### src/rtl/btn_gen_pkg.sv
// Shared types for the button-press generator: command ops, FSM states and
// the queued command record.
package btn_gen_pkg;

  typedef enum logic [1:0] {
    OP_NOP     = 2'd0,
    OP_PRESS_M = 2'd1,
    OP_PRESS_R = 2'd2,
    OP_WAIT    = 2'd3
  } btn_op_e;

  typedef enum logic [1:0] {
    ST_IDLE = 2'd0,
    ST_GAP  = 2'd1,
    ST_HOLD = 2'd2,
    ST_WAIT = 2'd3
  } btn_gen_state_e;

  typedef struct packed {
    btn_op_e    op;
    logic [3:0] arg;
  } btn_cmd_t;

  // A WAIT of zero ticks is stretched to one so the FSM always sees a tick.
  function automatic logic [3:0] wait_ticks(input logic [3:0] arg);
    return (arg == 4'd0) ? 4'd1 : arg;
  endfunction

endpackage

### src/rtl/btn_cmd_fifo.sv
// Synchronous show-ahead FIFO of btn_cmd_t records; DEPTH must be a power of
// two so the pointers wrap naturally.
module btn_cmd_fifo
  import btn_gen_pkg::*;
#(
  parameter  int DEPTH = 8,
  localparam int AW    = $clog2(DEPTH),
  localparam int CW    = AW + 1
) (
  input  logic          clk,
  input  logic          rst_n,
  input  logic          wr_en,
  input  btn_cmd_t      wr_data,
  input  logic          rd_en,
  output btn_cmd_t      rd_data,
  output logic          full,
  output logic          empty,
  output logic [CW-1:0] count
);

  btn_cmd_t mem [DEPTH];

  logic [AW-1:0] wr_ptr_q, wr_ptr_d;
  logic [AW-1:0] rd_ptr_q, rd_ptr_d;
  logic [CW-1:0] count_q, count_d;
  logic          do_wr, do_rd;

  assign full  = (count_q == CW'(DEPTH));
  assign empty = (count_q == '0);
  assign count = count_q;
  assign do_wr = wr_en && !full;
  assign do_rd = rd_en && !empty;

  always_comb begin
    wr_ptr_d = wr_ptr_q;
    rd_ptr_d = rd_ptr_q;
    count_d  = count_q;
    if (do_wr) wr_ptr_d = wr_ptr_q + AW'(1);
    if (do_rd) rd_ptr_d = rd_ptr_q + AW'(1);
    unique case ({do_wr, do_rd})
      2'b10:   count_d = count_q + CW'(1);
      2'b01:   count_d = count_q - CW'(1);
      default: count_d = count_q;
    endcase
  end

  always_ff @(posedge clk or negedge rst_n) begin
    if (!rst_n) begin
      wr_ptr_q <= '0;
      rd_ptr_q <= '0;
      count_q  <= '0;
    end else begin
      wr_ptr_q <= wr_ptr_d;
      rd_ptr_q <= rd_ptr_d;
      count_q  <= count_d;
    end
  end

  // Storage needs no reset: the count gates every read.
  always_ff @(posedge clk) begin
    if (do_wr) mem[wr_ptr_q] <= wr_data;
  end

  assign rd_data = mem[rd_ptr_q];

endmodule

### src/rtl/btn_press_gen.sv
// Button-press generator: queued commands become timed btn_m/btn_r presses
// paced by a divided-clock tick. Define BTN_GEN_FIFO_EN for a FIFO queue.
module btn_press_gen
  import btn_gen_pkg::*;
#(
  parameter int DIV_BIT    = 5,
  parameter int GAP_TICKS  = 2,
  parameter int HOLD_TICKS = 3,
  parameter int FIFO_DEPTH = 8
) (
  input  logic       clk,
  input  logic       rst_n,
  input  logic       cmd_valid,
  output logic       cmd_ready,
  input  logic [1:0] cmd_op,
  input  logic [3:0] cmd_arg,
  output logic       btn_m,
  output logic       btn_r,
  output logic       busy,
  output logic       done,
  output logic [3:0] pending
);

  localparam int TMAX_GH = (GAP_TICKS > HOLD_TICKS) ? GAP_TICKS : HOLD_TICKS;
  localparam int TMAX    = (TMAX_GH > 15) ? TMAX_GH : 15;
  localparam int TCNT_W  = $clog2(TMAX + 1);

  logic [DIV_BIT:0] div_cnt_q, div_cnt_d;
  logic             tick;

  btn_cmd_t in_cmd, q_head;
  logic     q_empty, push, pop;

  btn_gen_state_e    state_q, state_d;
  logic [TCNT_W-1:0] tcnt_q, tcnt_d;
  logic [3:0]        wait_len_q, wait_len_d;
  logic              sel_r_q, sel_r_d;
  logic              btn_m_q, btn_m_d, btn_r_q, btn_r_d, done_q, done_d;

  assign div_cnt_d = div_cnt_q + 1'b1;
  assign tick      = &div_cnt_q;

  assign in_cmd = '{op: btn_op_e'(cmd_op), arg: cmd_arg};
  assign push   = cmd_valid && cmd_ready;

`ifdef BTN_GEN_FIFO_EN
  localparam int CNT_W = $clog2(FIFO_DEPTH) + 1;
  logic             q_full;
  logic [CNT_W-1:0] q_count;

  btn_cmd_fifo #(.DEPTH(FIFO_DEPTH)) u_fifo (
    .clk     (clk),
    .rst_n   (rst_n),
    .wr_en   (push),
    .wr_data (in_cmd),
    .rd_en   (pop),
    .rd_data (q_head),
    .full    (q_full),
    .empty   (q_empty),
    .count   (q_count)
  );

  assign cmd_ready = !q_full;
  assign pending   = (int'(q_count) > 15) ? 4'd15 : 4'(q_count);
`else
  logic     hold_valid_q, hold_valid_d;
  btn_cmd_t hold_cmd_q, hold_cmd_d;
  logic     unused_cfg;

  assign unused_cfg = (FIFO_DEPTH > 0);

  // Accept only happens while empty, so push and pop never coincide.
  always_comb begin
    hold_valid_d = hold_valid_q;
    hold_cmd_d   = hold_cmd_q;
    if (push) begin
      hold_valid_d = 1'b1;
      hold_cmd_d   = in_cmd;
    end else if (pop) begin
      hold_valid_d = 1'b0;
    end
  end

  always_ff @(posedge clk or negedge rst_n) begin
    if (!rst_n) begin
      hold_valid_q <= 1'b0;
      hold_cmd_q   <= '0;
    end else begin
      hold_valid_q <= hold_valid_d;
      hold_cmd_q   <= hold_cmd_d;
    end
  end

  assign q_empty   = !hold_valid_q;
  assign q_head    = hold_cmd_q;
  assign cmd_ready = !hold_valid_q;
  assign pending   = {3'b000, hold_valid_q};
`endif

  always_comb begin
    state_d    = state_q;
    tcnt_d     = tcnt_q;
    wait_len_d = wait_len_q;
    sel_r_d    = sel_r_q;
    btn_m_d    = btn_m_q;
    btn_r_d    = btn_r_q;
    done_d     = 1'b0;
    pop        = 1'b0;
    if (tick) begin
      unique case (state_q)
        ST_IDLE: pop = !q_empty;
        ST_GAP: begin
          if (tcnt_q == TCNT_W'(GAP_TICKS)) begin
            if (sel_r_q) btn_r_d = 1'b1;
            else         btn_m_d = 1'b1;
            state_d = ST_HOLD;
            tcnt_d  = TCNT_W'(1);
          end else begin
            tcnt_d = tcnt_q + TCNT_W'(1);
          end
        end
        ST_HOLD: begin
          if (tcnt_q == TCNT_W'(HOLD_TICKS)) begin
            btn_m_d = 1'b0;
            btn_r_d = 1'b0;
            done_d  = 1'b1;
            state_d = ST_IDLE;
            pop     = !q_empty;
          end else begin
            tcnt_d = tcnt_q + TCNT_W'(1);
          end
        end
        ST_WAIT: begin
          if (tcnt_q == TCNT_W'(wait_len_q)) begin
            done_d  = 1'b1;
            state_d = ST_IDLE;
            pop     = !q_empty;
          end else begin
            tcnt_d = tcnt_q + TCNT_W'(1);
          end
        end
        default: state_d = ST_IDLE;
      endcase
    end
    // Starting a popped command overrides the completion's return to IDLE.
    if (pop) begin
      unique case (q_head.op)
        OP_PRESS_M: begin
          state_d = ST_GAP;
          sel_r_d = 1'b0;
          tcnt_d  = TCNT_W'(1);
        end
        OP_PRESS_R: begin
          state_d = ST_GAP;
          sel_r_d = 1'b1;
          tcnt_d  = TCNT_W'(1);
        end
        OP_WAIT: begin
          state_d    = ST_WAIT;
          tcnt_d     = TCNT_W'(1);
          wait_len_d = wait_ticks(q_head.arg);
        end
        default: begin
          state_d = ST_IDLE;
          done_d  = 1'b1;
        end
      endcase
    end
  end

  always_ff @(posedge clk or negedge rst_n) begin
    if (!rst_n) begin
      div_cnt_q  <= '0;
      state_q    <= ST_IDLE;
      tcnt_q     <= '0;
      wait_len_q <= 4'd1;
      sel_r_q    <= 1'b0;
      btn_m_q    <= 1'b0;
      btn_r_q    <= 1'b0;
      done_q     <= 1'b0;
    end else begin
      div_cnt_q  <= div_cnt_d;
      state_q    <= state_d;
      tcnt_q     <= tcnt_d;
      wait_len_q <= wait_len_d;
      sel_r_q    <= sel_r_d;
      btn_m_q    <= btn_m_d;
      btn_r_q    <= btn_r_d;
      done_q     <= done_d;
    end
  end

  assign btn_m = btn_m_q;
  assign btn_r = btn_r_q;
  assign done  = done_q;
  assign busy  = (state_q != ST_IDLE) || !q_empty;

endmodule
### config.mk
export PLATFORM = ihp-sg13g2
export DESIGN_NAME = btn_press_gen
export DESIGN_NICKNAME = d
export VERILOG_FILES = /design/src/rtl/btn_gen_pkg.sv /design/src/rtl/btn_cmd_fifo.sv /design/src/rtl/btn_press_gen.sv
export SDC_FILE = /design/constraint.sdc
export NUM_CORES = 1
export LEC_CHECK = 0
export BUFFER_PORTS_ARGS = -buffer_cell sg13g2_buf_2
export CAP_MARGIN = 10
export CORE_MARGIN = 25
export CORE_UTILIZATION = 50
export CTS_CLUSTER_DIAMETER = 200
export DETAILED_ROUTE_END_ITERATION = 6
export GPL_ROUTABILITY_DRIVEN = 1
export PLACE_DENSITY = 0.83
export SLEW_MARGIN = 20
export SYNTH_ARGS = -nofsm -noshare
export SYNTH_HDL_FRONTEND = slang
export SYNTH_SLANG_ARGS = --single-unit
### constraint.sdc
create_clock -name clk -period 2.5 [get_ports clk]
set_input_delay 0.25 -clock clk [delete_from_list [all_inputs] [get_ports clk]]
set_output_delay 0.25 -clock clk [all_outputs]
set_load 0.02 [all_outputs]
== Word-level counts from Yosys, hierarchy flattened ==
Cells that the tools add are included.
Cells by class
  add/sub/neg operators: 2
  equal/unequal tests: 16
  multiplexer cells: 35
  reductions and logical operators: 19
Operators with widths (number)
  $mux 4: 7
  $reduce_and 10->1: 2
  $mux 1: 15
  $pmux 4 s3: 1
  $mux 2: 5
  $reduce_bool 2->1: 5
  $ne 3x3->1 const B: 3
  $eq 2x2->1 const B: 4
  $eq 4x2->1 const B: 2
  $ne 2x2->1 const B: 4
  $pmux 1 s2: 4
  $add 6x1->6 const B: 1
  $pmux 2 s3: 1
  $reduce_and 6->1: 1
  $reduce_and 5->1: 1
  $add 4x1->4 const B: 1
  $eq 2x1->1 const B: 2
  $eq 4x4->1: 1
  $logic_not 4->1: 1
  $pmux 2 s2: 1
  $reduce_and 2->1: 2
  $reduce_bool 4->1: 1
  $pmux 1 s3: 1
  $reduce_or 3->1: 1
  other kinds (5): 5
Word-level totals
  register bits after elaboration: 27
  input bits: 9
  output and inout bits: 9
  word-level logic and storage cells: 83

== Depth between registers and ports, before layout ==
Gate-level depths: netlist of run 1.
  depth in word-level cells: 6
  depth in mapped cells: 7
  depth with buffers taken out: 6

== Worst setup path after synthesis of run 1 ==
No wires, ideal clock.
  path type: reg-to-reg
  start: register tcnt_q[1]
  end: register wait_len_q[1]
  setup time: 0.122 ns
  arrival: 1.116 ns
  required time: 2.378 ns
  path slack: 1.262 ns
  cell stages (with the launch flop): 6
  buffers on the path: 0
  clock period less this slack: 1.238 ns
  cell sequence: dfrbpq_1 > xnor2_1 > and4_1 > a22oi_1 > nor4_2 > mux2_1
Between the ends
  word-level cells in the longest chain between the ends: 5
  elaborated cells between the ends (all ways): 7
  classes of those cells: 2 x eq/ne; 4 x mux; 1 x reduce/logical
RTL lines
  start, declared: RTL line btn_press_gen.sv:35  | logic [TCNT_W-1:0] tcnt_q, tcnt_d;
  start signal, assigned: RTL line btn_press_gen.sv:184  | tcnt_q <= tcnt_d;
  $eq 4x4->1 or $eq 4x2->1 (tied branches): RTL line btn_press_gen.sv:134, btn_press_gen.sv:123
  $mux 1, on equally long branches: RTL line btn_press_gen.sv:134, btn_press_gen.sv:123
  $pmux 1 s3 *: RTL line btn_press_gen.sv:110  | unique case (state_q)
  $mux 1 *: RTL line btn_press_gen.sv:109  | if (tick) begin
  $reduce_and 2->1 (no line) *
  end signal, assigned: RTL line btn_press_gen.sv:185  | wait_len_q <= wait_len_d;
  end, declared: RTL line btn_press_gen.sv:36  | logic [3:0] wait_len_q, wait_len_d;
Every way passes the cells marked *; elsewhere a longest branch is shown, timed or not.
A chain may end at the register's enable or synchronous reset.

== Worst setup path after layout of run 1 ==
  start: register tcnt_q[0]
  end: register wait_len_q[3]
Same word-level chain as after synthesis.

==> summary.txt, run 1 <==
Status
  – Status: finished clean

Synthesis
  – Synthesized flop and latch total: 27
  – YS warnings: 1
  – Most common cell in the netlist: dfrbpq_1
  – Post-synthesis sequential area ratio: 53.2%
  – Syn Inst Count: 143
  – Synth top area share: 53.2%
  – Ys flop type: dfrbpq_1
  – Most frequent cells after synthesis: 27 x dfrbpq_1, 14 x o21ai_1, 13 x nor2_1, 10 x inv_1
  – Top cells by area, synth: dfrbpq_1 53%, mux2_1 5.8%, o21ai_1 5.1%
  – Synth area leader: dfrbpq_1
  – Post-Syn Area: 2490 um2
  – Post-Syn Area per Cell: 17.4 um2
  – Yosys cell types: 30

Worst setup path
  – Buffers and inverters on the worst path: 0
  – Worst setup SP type: flip-flop
  – Critical setup path kind: flip-flop to flip-flop
  – Worst-path cell chain: xor2_1 > and4_1 > a22oi_1 > nor4_2 > mux2_1
  – Worst setup EP type: flip-flop
  – Critical Path AT: 1.49 ns
  – Worst Path Max Fanout: 7
  – Crit-path slowest cell: nor4_2
  – Critical Path RT: 2.58 ns
  – Max stage delay on crit path: 0.30 ns
  – Critical R2R Launch: tcnt_q[0]
  – Critical path's top delay family: simple AND/OR/NAND/NOR gates
  – CP Launch Point: tcnt_q[0]

Placed design
  – Dpl cells: 157
  – DP Wirelength: 3.06 mm
  – Port buffer count: 14
  – GP Congestion: 0.485

Final layout
  – Synth-to-Final Area Change: 7.96%
  – Share of cells above drive strength 1: 17.2%
  – # diodes: 0
  – Final core utilization: 56.7%
  – Layout Nets: 173
  – Non-filler cells, final: 163

CTS
  – Skew-Pair Late Insertion Delay: 0.19 ns
  – Clock Pin Slew Worst Setup and Hold Paths: 0.05 ns
  – CTS Buf Count: 5
  – CTS tree: built
  – Clock sink count: 27
  – CTS max path bufs: 2
  – Number of H-tree levels: 2
  – Root buf cell: buf_4
  – Resized Gates After CTS: 0
  – # hold bufs at CTS: 0
  – Setup bufs post-CTS: 0

Floorplan
  – Die height: 121 um
  – # IOs: 18
  – Die area: 14500 um2
  – Core area: 4740 um2
  – Initial core utilization: 52.5%
  – Die width: 121 um
  – Std-Cell Rows: 18
  – # Taps: 0

Routing
  – Drt via density: 6.33
  – Initial DRC Count: 54
  – Antenna Violating Nets Remaining: 0
  – DRC Markers: 0
  – Vias post-DR: 1031
  – Drt pass-1 iters: 4
  – Routed WL per cell: 22.9 um
  – Drt total wl: 3.73 mm

Global route
  – Largest net degree at the start of global routing: 9
  – Vias in the first global route: 1040
  – Total grt overflow: 0
  – Initial antenna violation count: 0
  – First-pass GRT wire length: 6.30 mm
  – GRT Util Overall: 3.96%

STA
  – Clock skew: 0.00122 ns
  – Fin. max-slew vios: 0
  – Min cycle time layout: 1.41 ns
  – Setup-failing EPs final: 0
  – RSZ-0062 raised after global routing: false
  – Crit share post-route: 56.4%
  – Setup TNS: 0 ns
  – Measured slew at the worst slew-check pin: 0.362 ns
  – Fmax: 709 MHz
  – Slew headroom: 85.5%
  – Worst hold slack: 0.210 ns
  – Max-fanout violation count: 0
  – Final Hold Violating Endpoints: 0

Pwr
  – Power density over the cells: 290 nW/um2
  – Leakage: 141 nW
  – VDD IR max: 3.34 mV

Min path
  – Hold crit path type: primary input to flip-flop
  – Beginning of the worst hold path: cmd_op[1]

Job
  – Max-cap violations: 0
[metrics by stage]
stage | power (mW) | instance area, um2 | worst slack [ns]
2_1_floorplan | 0.613 | 2500 | 1.26
3_3_place_gp | 0.624 | 2610 | 1.18
3_5_place_dp | 0.626 | 2610 | 1.10
4_1_cts | 0.783 | 2680 | 1.10
5_1_grt | 0.803 | 2680 | 0.976
6_report | 0.777 | 2680 | 1.09
[flip-flops by register name, summed over array words and instances, names as in the netlist]
name          count
sel_r_q           1
hold_valid_q      1
wait_len_q        4
done              1
btn_m             1
state_q           2
div_cnt_q         6
hold_cmd_q        6
tcnt_q            4
btn_r             1
[worst reg2reg max path, stage delays in order, from the launching register on]
cell	delay [ns]
dfrbpq_1	0.25
xor2_1	0.15
and4_1	0.22
a22oi_1	0.16
nor4_2	0.30
mux2_1	0.22
[power breakdown]
part	internal, mW	switching, mW
clock	0.0750	0.0838
combinational	0.0106	0.0157
sequential	0.587	0.00458
[layout make-up]
cell class,instances,area [um2]
fillers,253,2050
flip-flops and latches,27,1320
multi-input cells,96,1030
repair buffers,19,163
clock buffers,5,72.6
inverters,12,68.9
tie cells,3,21.8
clock inverters,1,5.44
[per-layer routing]
| metal | vias to the layer above | GRT usage [%] | wire length [um] |
|---|---|---|---|
| Metal4 | 0 | 0.0330 | 185 |
| Metal2 | 452 | 10.3 | 1860 |
| Metal1 | 539 | - | - |
| Metal5 | - | 0 | 0 |
| Metal3 | 40 | 6.03 | 1680 |
[path summary, 6_finish.rpt]
kind / end / slack (ns) / cells after the start
setup / recovery: wait_len_q[3] / 1.09 / 5
hold / removal: hold_cmd_q[5] / 0.21 / 3
setup reg to reg: wait_len_q[3] / 1.09 / 5
hold reg to reg: div_cnt_q[5] / 0.29 / 1
max in group asynchronous: tcnt_q[1] / 1.64 / 4
min in group asynchronous: hold_cmd_q[4] / 0.25 / 1
[kinds of logic after synthesis]
group,after synthesis,synth area share (%)
other,1,0.292
DFF,27,53.2
AOI/OAI and AO/OA,28,11.0
xor gates and xnor gates,10,5.84
muxes,8,5.84
and+or+nand+nor,50,18.7
buffers and inverters,19,5.11
[layout by cell type, fill, tap and decap left out, types with 3 or more instances in the layout]
cell      instances
a21oi_1           9
buf_1             5
buf_2            14
buf_4             5
dfrbpq_1         27
inv_1            11
mux2_1            8
nand2_1           9
nand2b_1          3
nor2_1           13
nor3_1            6
o21ai_1          14
or2_2             3
tielo             3
xnor2_1           8
Power figures use the tool's default switching activity.
==> inputs of run 2 (changes only) <==
--- a/config.mk
+++ b/config.mk
@@ -12,7 +12,7 @@
 export CTS_CLUSTER_DIAMETER = 200
 export DETAILED_ROUTE_END_ITERATION = 6
 export GPL_ROUTABILITY_DRIVEN = 1
-export PLACE_DENSITY = 0.83
+export PLACE_DENSITY = 0.86
 export SLEW_MARGIN = 20
 export SYNTH_ARGS = -nofsm -noshare
 export SYNTH_HDL_FRONTEND = slang
==> constraint.sdc (replaced) <==
create_clock -name clk -period 1.25 [get_ports clk]
set_input_delay 0.125 -clock clk [delete_from_list [all_inputs] [get_ports clk]]
set_output_delay 0.125 -clock clk [all_outputs]
set_load 0.02 [all_outputs]
==> summary.txt, run 2 (synthesis gave the netlist of run 1 again) <==
Floorplan
  – Initial core utilization: 52.5% (unchanged)
  – Core area: 4740 um2 (unchanged)
  – Std-Cell Rows: 18 (unchanged)
  – Die width: 121 um (unchanged)
  – Die area: 14500 um2 (unchanged)
  – Die height: 121 um (unchanged)
  – # Taps: 0 (unchanged)
  – # IOs: 18 (unchanged)

Worst setup path
  – Critical Path RT: 1.31 ns (was 2.58 ns)
  – Critical path's top delay family: simple AND/OR/NAND/NOR gates (unchanged)
  – Worst setup EP type: flip-flop (unchanged)
  – Worst Path Max Fanout: 5 (was 7)
  – CP Launch Point: tcnt_q[2] (was tcnt_q[0])
  – Crit-path slowest cell: dfrbpq_2 (was nor4_2)
  – Critical setup path kind: flip-flop to flip-flop (unchanged)
  – Worst-path cell chain: buf_1 > or2_1 > o21ai_1 > a22oi_1 > buf_2 > or2_2 > buf_2 > nand2b_1 > a22oi_1 (was xor2_1 > and4_1 > a22oi_1 > nor4_2 > mux2_1)
  – Max stage delay on crit path: 0.20 ns (was 0.30 ns)
  – Critical Path AT: 1.46 ns (was 1.49 ns)
  – Buffers and inverters on the worst path: 3 (was 0)
  – Critical R2R Launch: tcnt_q[2] (was tcnt_q[0])
  – Worst setup SP type: flip-flop (unchanged)

CTS
  – Clock sink count: 27 (unchanged)
  – Skew-Pair Late Insertion Delay: 0.20 ns (was 0.19 ns)
  – CTS tree: built (unchanged)
  – # hold bufs at CTS: 0 (unchanged)
  – Number of H-tree levels: 2 (unchanged)
  – Clock Pin Slew Worst Setup and Hold Paths: 0.05 ns (about the same)
  – Root buf cell: buf_4 (unchanged)
  – CTS max path bufs: 2 (unchanged)
  – CTS Buf Count: 5 (unchanged)

Global route
  – First-pass GRT wire length: 6.73 mm (was 6.30 mm)
  – Total grt overflow: 0 (unchanged)
  – Largest net degree at the start of global routing: 9 (unchanged)
  – GRT Util Overall: 4.23% (was 3.96%)
  – Initial antenna violation count: 0 (unchanged)
  – Vias in the first global route: 1090 (was 1040)

Final layout
  – # diodes: 0 (unchanged)
  – Biggest regs: div_cnt_q: 6 flops, hold_cmd_q: 6 flops (unchanged)
  – Layout Nets: 199 (was 173)
  – Share of cells above drive strength 1: 25.4% (was 17.2%)
  – Synth-to-Final Area Change: 17.9% (was 7.96%)
  – Highest-count cells in the layout ignoring fill and taps: 25 x buf_1, 19 x buf_2, 18 x dfrbpq_1 (was 27 x dfrbpq_1, 14 x o21ai_1, 14 x buf_2)
  – Commonest non-fill, non-tap cell in the layout: buf_1 (was dfrbpq_1)

Routing
  – Vias post-DR: 1245 (was 1031)
  – DRC Markers: 0 (unchanged)
  – Drt via density: 6.59 (was 6.33)
  – Drt total wl: 5.04 mm (was 3.73 mm)
  – Routed WL per cell: 26.7 um (was 22.9 um)
  – Drt pass-1 iters: 4 (unchanged)
  – Initial DRC Count: 86 (was 54)
  – Antenna Violating Nets Remaining: 0 (unchanged)

STA
  – Setup TNS: -0.959 ns (was 0 ns)
  – Crit share post-route: 112% (was 56.4%)
  – Final Hold Violating Endpoints: 0 (unchanged)
  – Setup-failing EPs final: 13 (was 0)
  – Min cycle time layout: 1.40 ns (was 1.41 ns)
  – Measured slew at the worst slew-check pin: 0.349 ns (was 0.362 ns)
  – Slew headroom: 86.1% (was 85.5%)
  – Fin. max-slew vios: 0 (unchanged)
  – Final worst setup slack: -0.153 ns (was 1.09 ns)
  – Max-fanout violation count: 0 (unchanged)
  – Fmax: 713 MHz (was 709 MHz)
  – Clock skew: 0.00200 ns (was 0.00122 ns)
  – RSZ-0062 raised after global routing: true (was false)
  – Worst hold slack: 0.0816 ns (was 0.210 ns)

Status
  – Status: complete, but fails checks (was finished clean)
  – Failing checks: negative setup slack

Min path
  – Beginning of the worst hold path: cmd_op[1] (unchanged)
  – Hold crit path type: primary input to flip-flop (unchanged)

Placed design
  – GP Congestion: 0.479 (was 0.485)
  – Place WS: -0.0268 ns (was 1.10 ns)
  – DP Wirelength: 3.37 mm (was 3.06 mm)
  – Port buffer count: 14 (unchanged)

Pwr
  – Pwr Total: 1.57 mW (was 777 uW)
  – Leakage: 134 nW (was 141 nW)
  – Power density over the cells: 535 nW/um2 (was 290 nW/um2)
  – VDD IR max: 7.73 mV (was 3.34 mV)

Job
  – Max-cap violations: 0 (unchanged)
run 2: cell type report:
class	instances	area, um2
repair buffers	45	368
clock inverters	1	5.44
inverters	12	68.9
clock buffers	5	72.6
flip-flops and latches	27	1340
multi-input cells	96	1050
fillers	214	1810
tie cells	3	21.8
run 2: timing repair:
| action | CTS | global route |
|---|---|---|
| setup buffers | 2 | 13 |
| pin swaps | 2 | 16 |
| resized for setup | 2 | 19 |
| endpoints found under the setup margin | 6 | 14 |
| hold endpoints to repair | 0 | 0 |
run 2: through the flow:
| step | cells | util, % | cell area (um2) |
|---|---|---|---|
| 2_1_floorplan | 145 | - | 2500 |
| 3_3_place_gp | 169 | 56.9 | 2690 |
| 3_5_place_dp | 169 | 56.9 | 2690 |
| 4_1_cts | 177 | 58.9 | 2790 |
| 5_1_grt | 189 | 61.9 | 2930 |
| 6_report | 189 | 61.9 | 2930 |
run 2: worst register-to-register path: cells and delay by family (launching register included):
| family | cells | stage delay, ns |
|---|---|---|
| compound gates | 3 | 0.38 |
| buf+inv | 3 | 0.30 |
| flops | 1 | 0.20 |
| simple gates | 3 | 0.40 |
run 2: per-layer routing:
metal | vias up | part of all wire [%] | wire [um] | global-route usage, %
Metal1 | 590 | - | - | -
Metal2 | 556 | 49 | 2490 | 11.0
Metal3 | 99 | 40 | 2010 | 6.31
Metal4 | 0 | 11 | 533 | 0.198
Metal5 | - | 0 | 0 | 0
run 2: path summary, 6_finish.rpt:
path	to	slack (ns)	depth (start not counted)
min in group asynchronous	hold_cmd_q[5]	0.13	1
setup / recovery	sel_r_q	-0.15	9
max in group asynchronous	state_q[1]	0.82	2
setup reg to reg	sel_r_q	-0.15	9
hold reg to reg	div_cnt_q[1]	0.29	1
hold / removal	hold_cmd_q[5]	0.08	3
run 2: where the power goes:
part | internal (mW) | total (mW) | switching (mW)
logic | 0.0217 | 0.0553 | 0.0336
clock network | 0.150 | 0.328 | 0.177
registers | 1.18 | 1.19 | 0.00987
total | 1.35 | 1.57 | 0.221
==> inputs of run 3 (changes only) <==
==> constraint.sdc (replaced) <==
create_clock -name clk -period 1.25 [get_ports clk]
set_input_delay 0.125 -clock clk [delete_from_list [all_inputs] [get_ports clk]]
set_output_delay 0.125 -clock clk [all_outputs]
set_load 0.1 [all_outputs]
==> summary.txt, run 3 (synthesis gave the netlist of run 1 again) <==
Status
  – Status: finished clean (was complete, but fails checks)

Placed design
  – DP Wirelength: 3.06 mm (was 3.37 mm)
  – Dpl cells: 165 (was 169)
  – GP Congestion: 0.482 (was 0.479)
  – Port buffer count: 14 (unchanged)

Floorplan
  – Std-Cell Rows: 18 (unchanged)
  – Core area: 4740 um2 (unchanged)
  – Die width: 121 um (unchanged)
  – # IOs: 18 (unchanged)
  – Die area: 14500 um2 (unchanged)
  – Die height: 121 um (unchanged)
  – # Taps: 0 (unchanged)
  – Initial core utilization: 52.5% (unchanged)

Final layout
  – Layout Nets: 192 (was 199)
  – Biggest regs: div_cnt_q: 6 flops, hold_cmd_q: 6 flops (unchanged)
  – # diodes: 0 (unchanged)
  – Multi-input gate area: 1030 um2 (was 1050 um2)
  – Synth-to-Final Area Change: 14.2% (was 17.9%)
  – Reg area: 1330 um2 (was 1340 um2)
  – Share of cells above drive strength 1: 20.3% (was 25.4%)
  – Highest-count cells in the layout ignoring fill and taps: 22 x buf_1, 21 x dfrbpq_1, 16 x buf_2 (was 25 x buf_1, 19 x buf_2, 18 x dfrbpq_1)
  – Non-filler cells, final: 182 (was 189)
  – Fill cells: 245 (was 214)
  – Commonest non-fill, non-tap cell in the layout: buf_1 (unchanged)

Min path
  – Hold crit path type: primary input to flip-flop (unchanged)

CTS
  – Clock Pin Slew Worst Setup and Hold Paths: 0.05 ns (about the same)
  – Clock sink count: 27 (unchanged)
  – Root buf cell: buf_4 (unchanged)
  – # hold bufs at CTS: 0 (unchanged)
  – CTS Buf Count: 5 (unchanged)
  – Skew-Pair Late Insertion Delay: 0.19 ns (was 0.20 ns)
  – CTS tree: built (unchanged)
  – Number of H-tree levels: 2 (unchanged)
  – CTS max path bufs: 2 (unchanged)

STA
  – Final Hold Violating Endpoints: 0 (unchanged)
  – Crit share post-route: 95.9% (was 112%)
  – Fmax: 834 MHz (was 713 MHz)
  – Worst hold slack: 0.0913 ns (was 0.0816 ns)
  – Clock skew: 0.00237 ns (was 0.00200 ns)
  – RSZ-0062 raised after global routing: true (unchanged)
  – Max-fanout violation count: 0 (unchanged)
  – Min cycle time layout: 1.20 ns (was 1.40 ns)
  – Fin. max-slew vios: 0 (unchanged)
  – Setup-failing EPs final: 0 (was 13)
  – Slew headroom: 85.8% (was 86.1%)
  – Measured slew at the worst slew-check pin: 0.356 ns (was 0.349 ns)

Worst setup path
  – Worst setup SP type: flip-flop (unchanged)
  – Critical Path AT: 1.28 ns (was 1.46 ns)
  – Critical Path RT: 1.33 ns (was 1.31 ns)
  – Worst Path Max Fanout: 5 (unchanged)
  – Critical setup path kind: flip-flop to flip-flop (unchanged)
  – Worst setup EP type: flip-flop (unchanged)

Routing
  – DRC Markers: 0 (unchanged)
  – Initial DRC Count: 57 (was 86)
  – Antenna Violating Nets Remaining: 0 (unchanged)
  – Routed WL per cell: 22.6 um (was 26.7 um)
  – Drt pass-1 iters: 4 (unchanged)
  – Drt total wl: 4.11 mm (was 5.04 mm)
  – Vias post-DR: 1083 (was 1245)
  – Drt via density: 5.95 (was 6.59)

Pwr
  – Power density over the cells: 554 nW/um2 (was 535 nW/um2)
  – Pwr Total: 1.57 mW (about the same)
  – Reg power frac: 75.3% (was 75.6%)
  – Int Power: 1.35 mW (about the same)
  – VDD IR max: 4.88 mV (was 7.73 mV)
  – Combinational group share of total power: 4.4% (was 3.5%)
  – Switch share: 14.4% (was 14.1%)
  – Leakage: 133 nW (was 134 nW)
  – Psw: 226 uW (was 221 uW)
  – Clock power share: 20.3% (was 20.9%)

Job
  – Max-cap violations: 0 (unchanged)

Global route
  – Vias in the first global route: 1078 (was 1090)
  – Largest net degree at the start of global routing: 9 (unchanged)
  – First-pass GRT wire length: 6.51 mm (was 6.73 mm)
  – Total grt overflow: 0 (unchanged)
  – Initial antenna violation count: 0 (unchanged)
  – GRT Util Overall: 4.09% (was 4.23%)
## run 3: path summary, 6_finish.rpt
path | startpoint | end | slack (ns) | depth (start not counted)
setup / recovery | tcnt_q[3] | wait_len_q[2] | 0.05 | 6
hold / removal | cmd_op[0] | hold_cmd_q[4] | 0.09 | 3
setup reg to reg | tcnt_q[3] | wait_len_q[2] | 0.05 | 6
hold reg to reg | div_cnt_q[3] | div_cnt_q[3] | 0.29 | 1
max in group asynchronous | rst_n | tcnt_q[1] | 0.81 | 2
min in group asynchronous | rst_n | hold_valid_q | 0.15 | 1
## run 3: power by group through the flow
stage               registers [mW]  clock network [mW]  logic [mW]
floorplan                     1.20                   0      0.0431
global placement              1.20                   0      0.0661
CTS                           1.18               0.335      0.0677
detailed placement            1.20                   0      0.0673
finish                        1.18               0.320      0.0687
global route                  1.18               0.366      0.0751
## run 3: per-layer routing
layer	GRT usage (%)	up-vias	wire length [um]
Metal5	0	-	0
Metal4	0	0	79
Metal3	6.49	20	1840
Metal2	10.3	485	2190
Metal1	-	578	-
## run 3: cell type report
| type | count | area share (%) |
|---|---|---|
| multi-input combinational | 96 | 36.4 |
| timing repair buffer | 38 | 10.7 |
| clock buffer | 5 | 2.56 |
| tie | 3 | 0.767 |
| sequential | 27 | 47.0 |
| clock inverter | 1 | 0.192 |
| inverter | 12 | 2.43 |
## run 3: what timing repair did
| action | 4_1_cts | 5_1_grt |
|---|---|---|
| pin swaps | 1 | 10 |
| setup endpoints to repair | 4 | 14 |
| setup buffers | 2 | 9 |
| gates resized for setup | 0 | 7 |
## run 3: per-stage QoR
step / worst slack, ns / cell area [um2] / utilization [%] / TNS, ns
after global placement: 0.0247 / 2670 / 56.3 / 0
after CTS: 0.0211 / 2760 / 58.3 / 0
after floorplan: 0.0121 / 2500 / - / 0
after global routing: -0.0487 / 2840 / 60.0 / -0.203
final: 0.0508 / 2840 / 60.0 / 0
after detailed placement: -0.00917 / 2670 / 56.3 / -0.0264
## run 3: critical path, stage by stage, from the launching register on
cell and delay [ns]:
dfrbpq_2 0.21, or2_1 0.18, o21ai_1 0.12, a22oi_1 0.11
nor4_2 0.16, buf_2 0.14, mux2_1 0.16
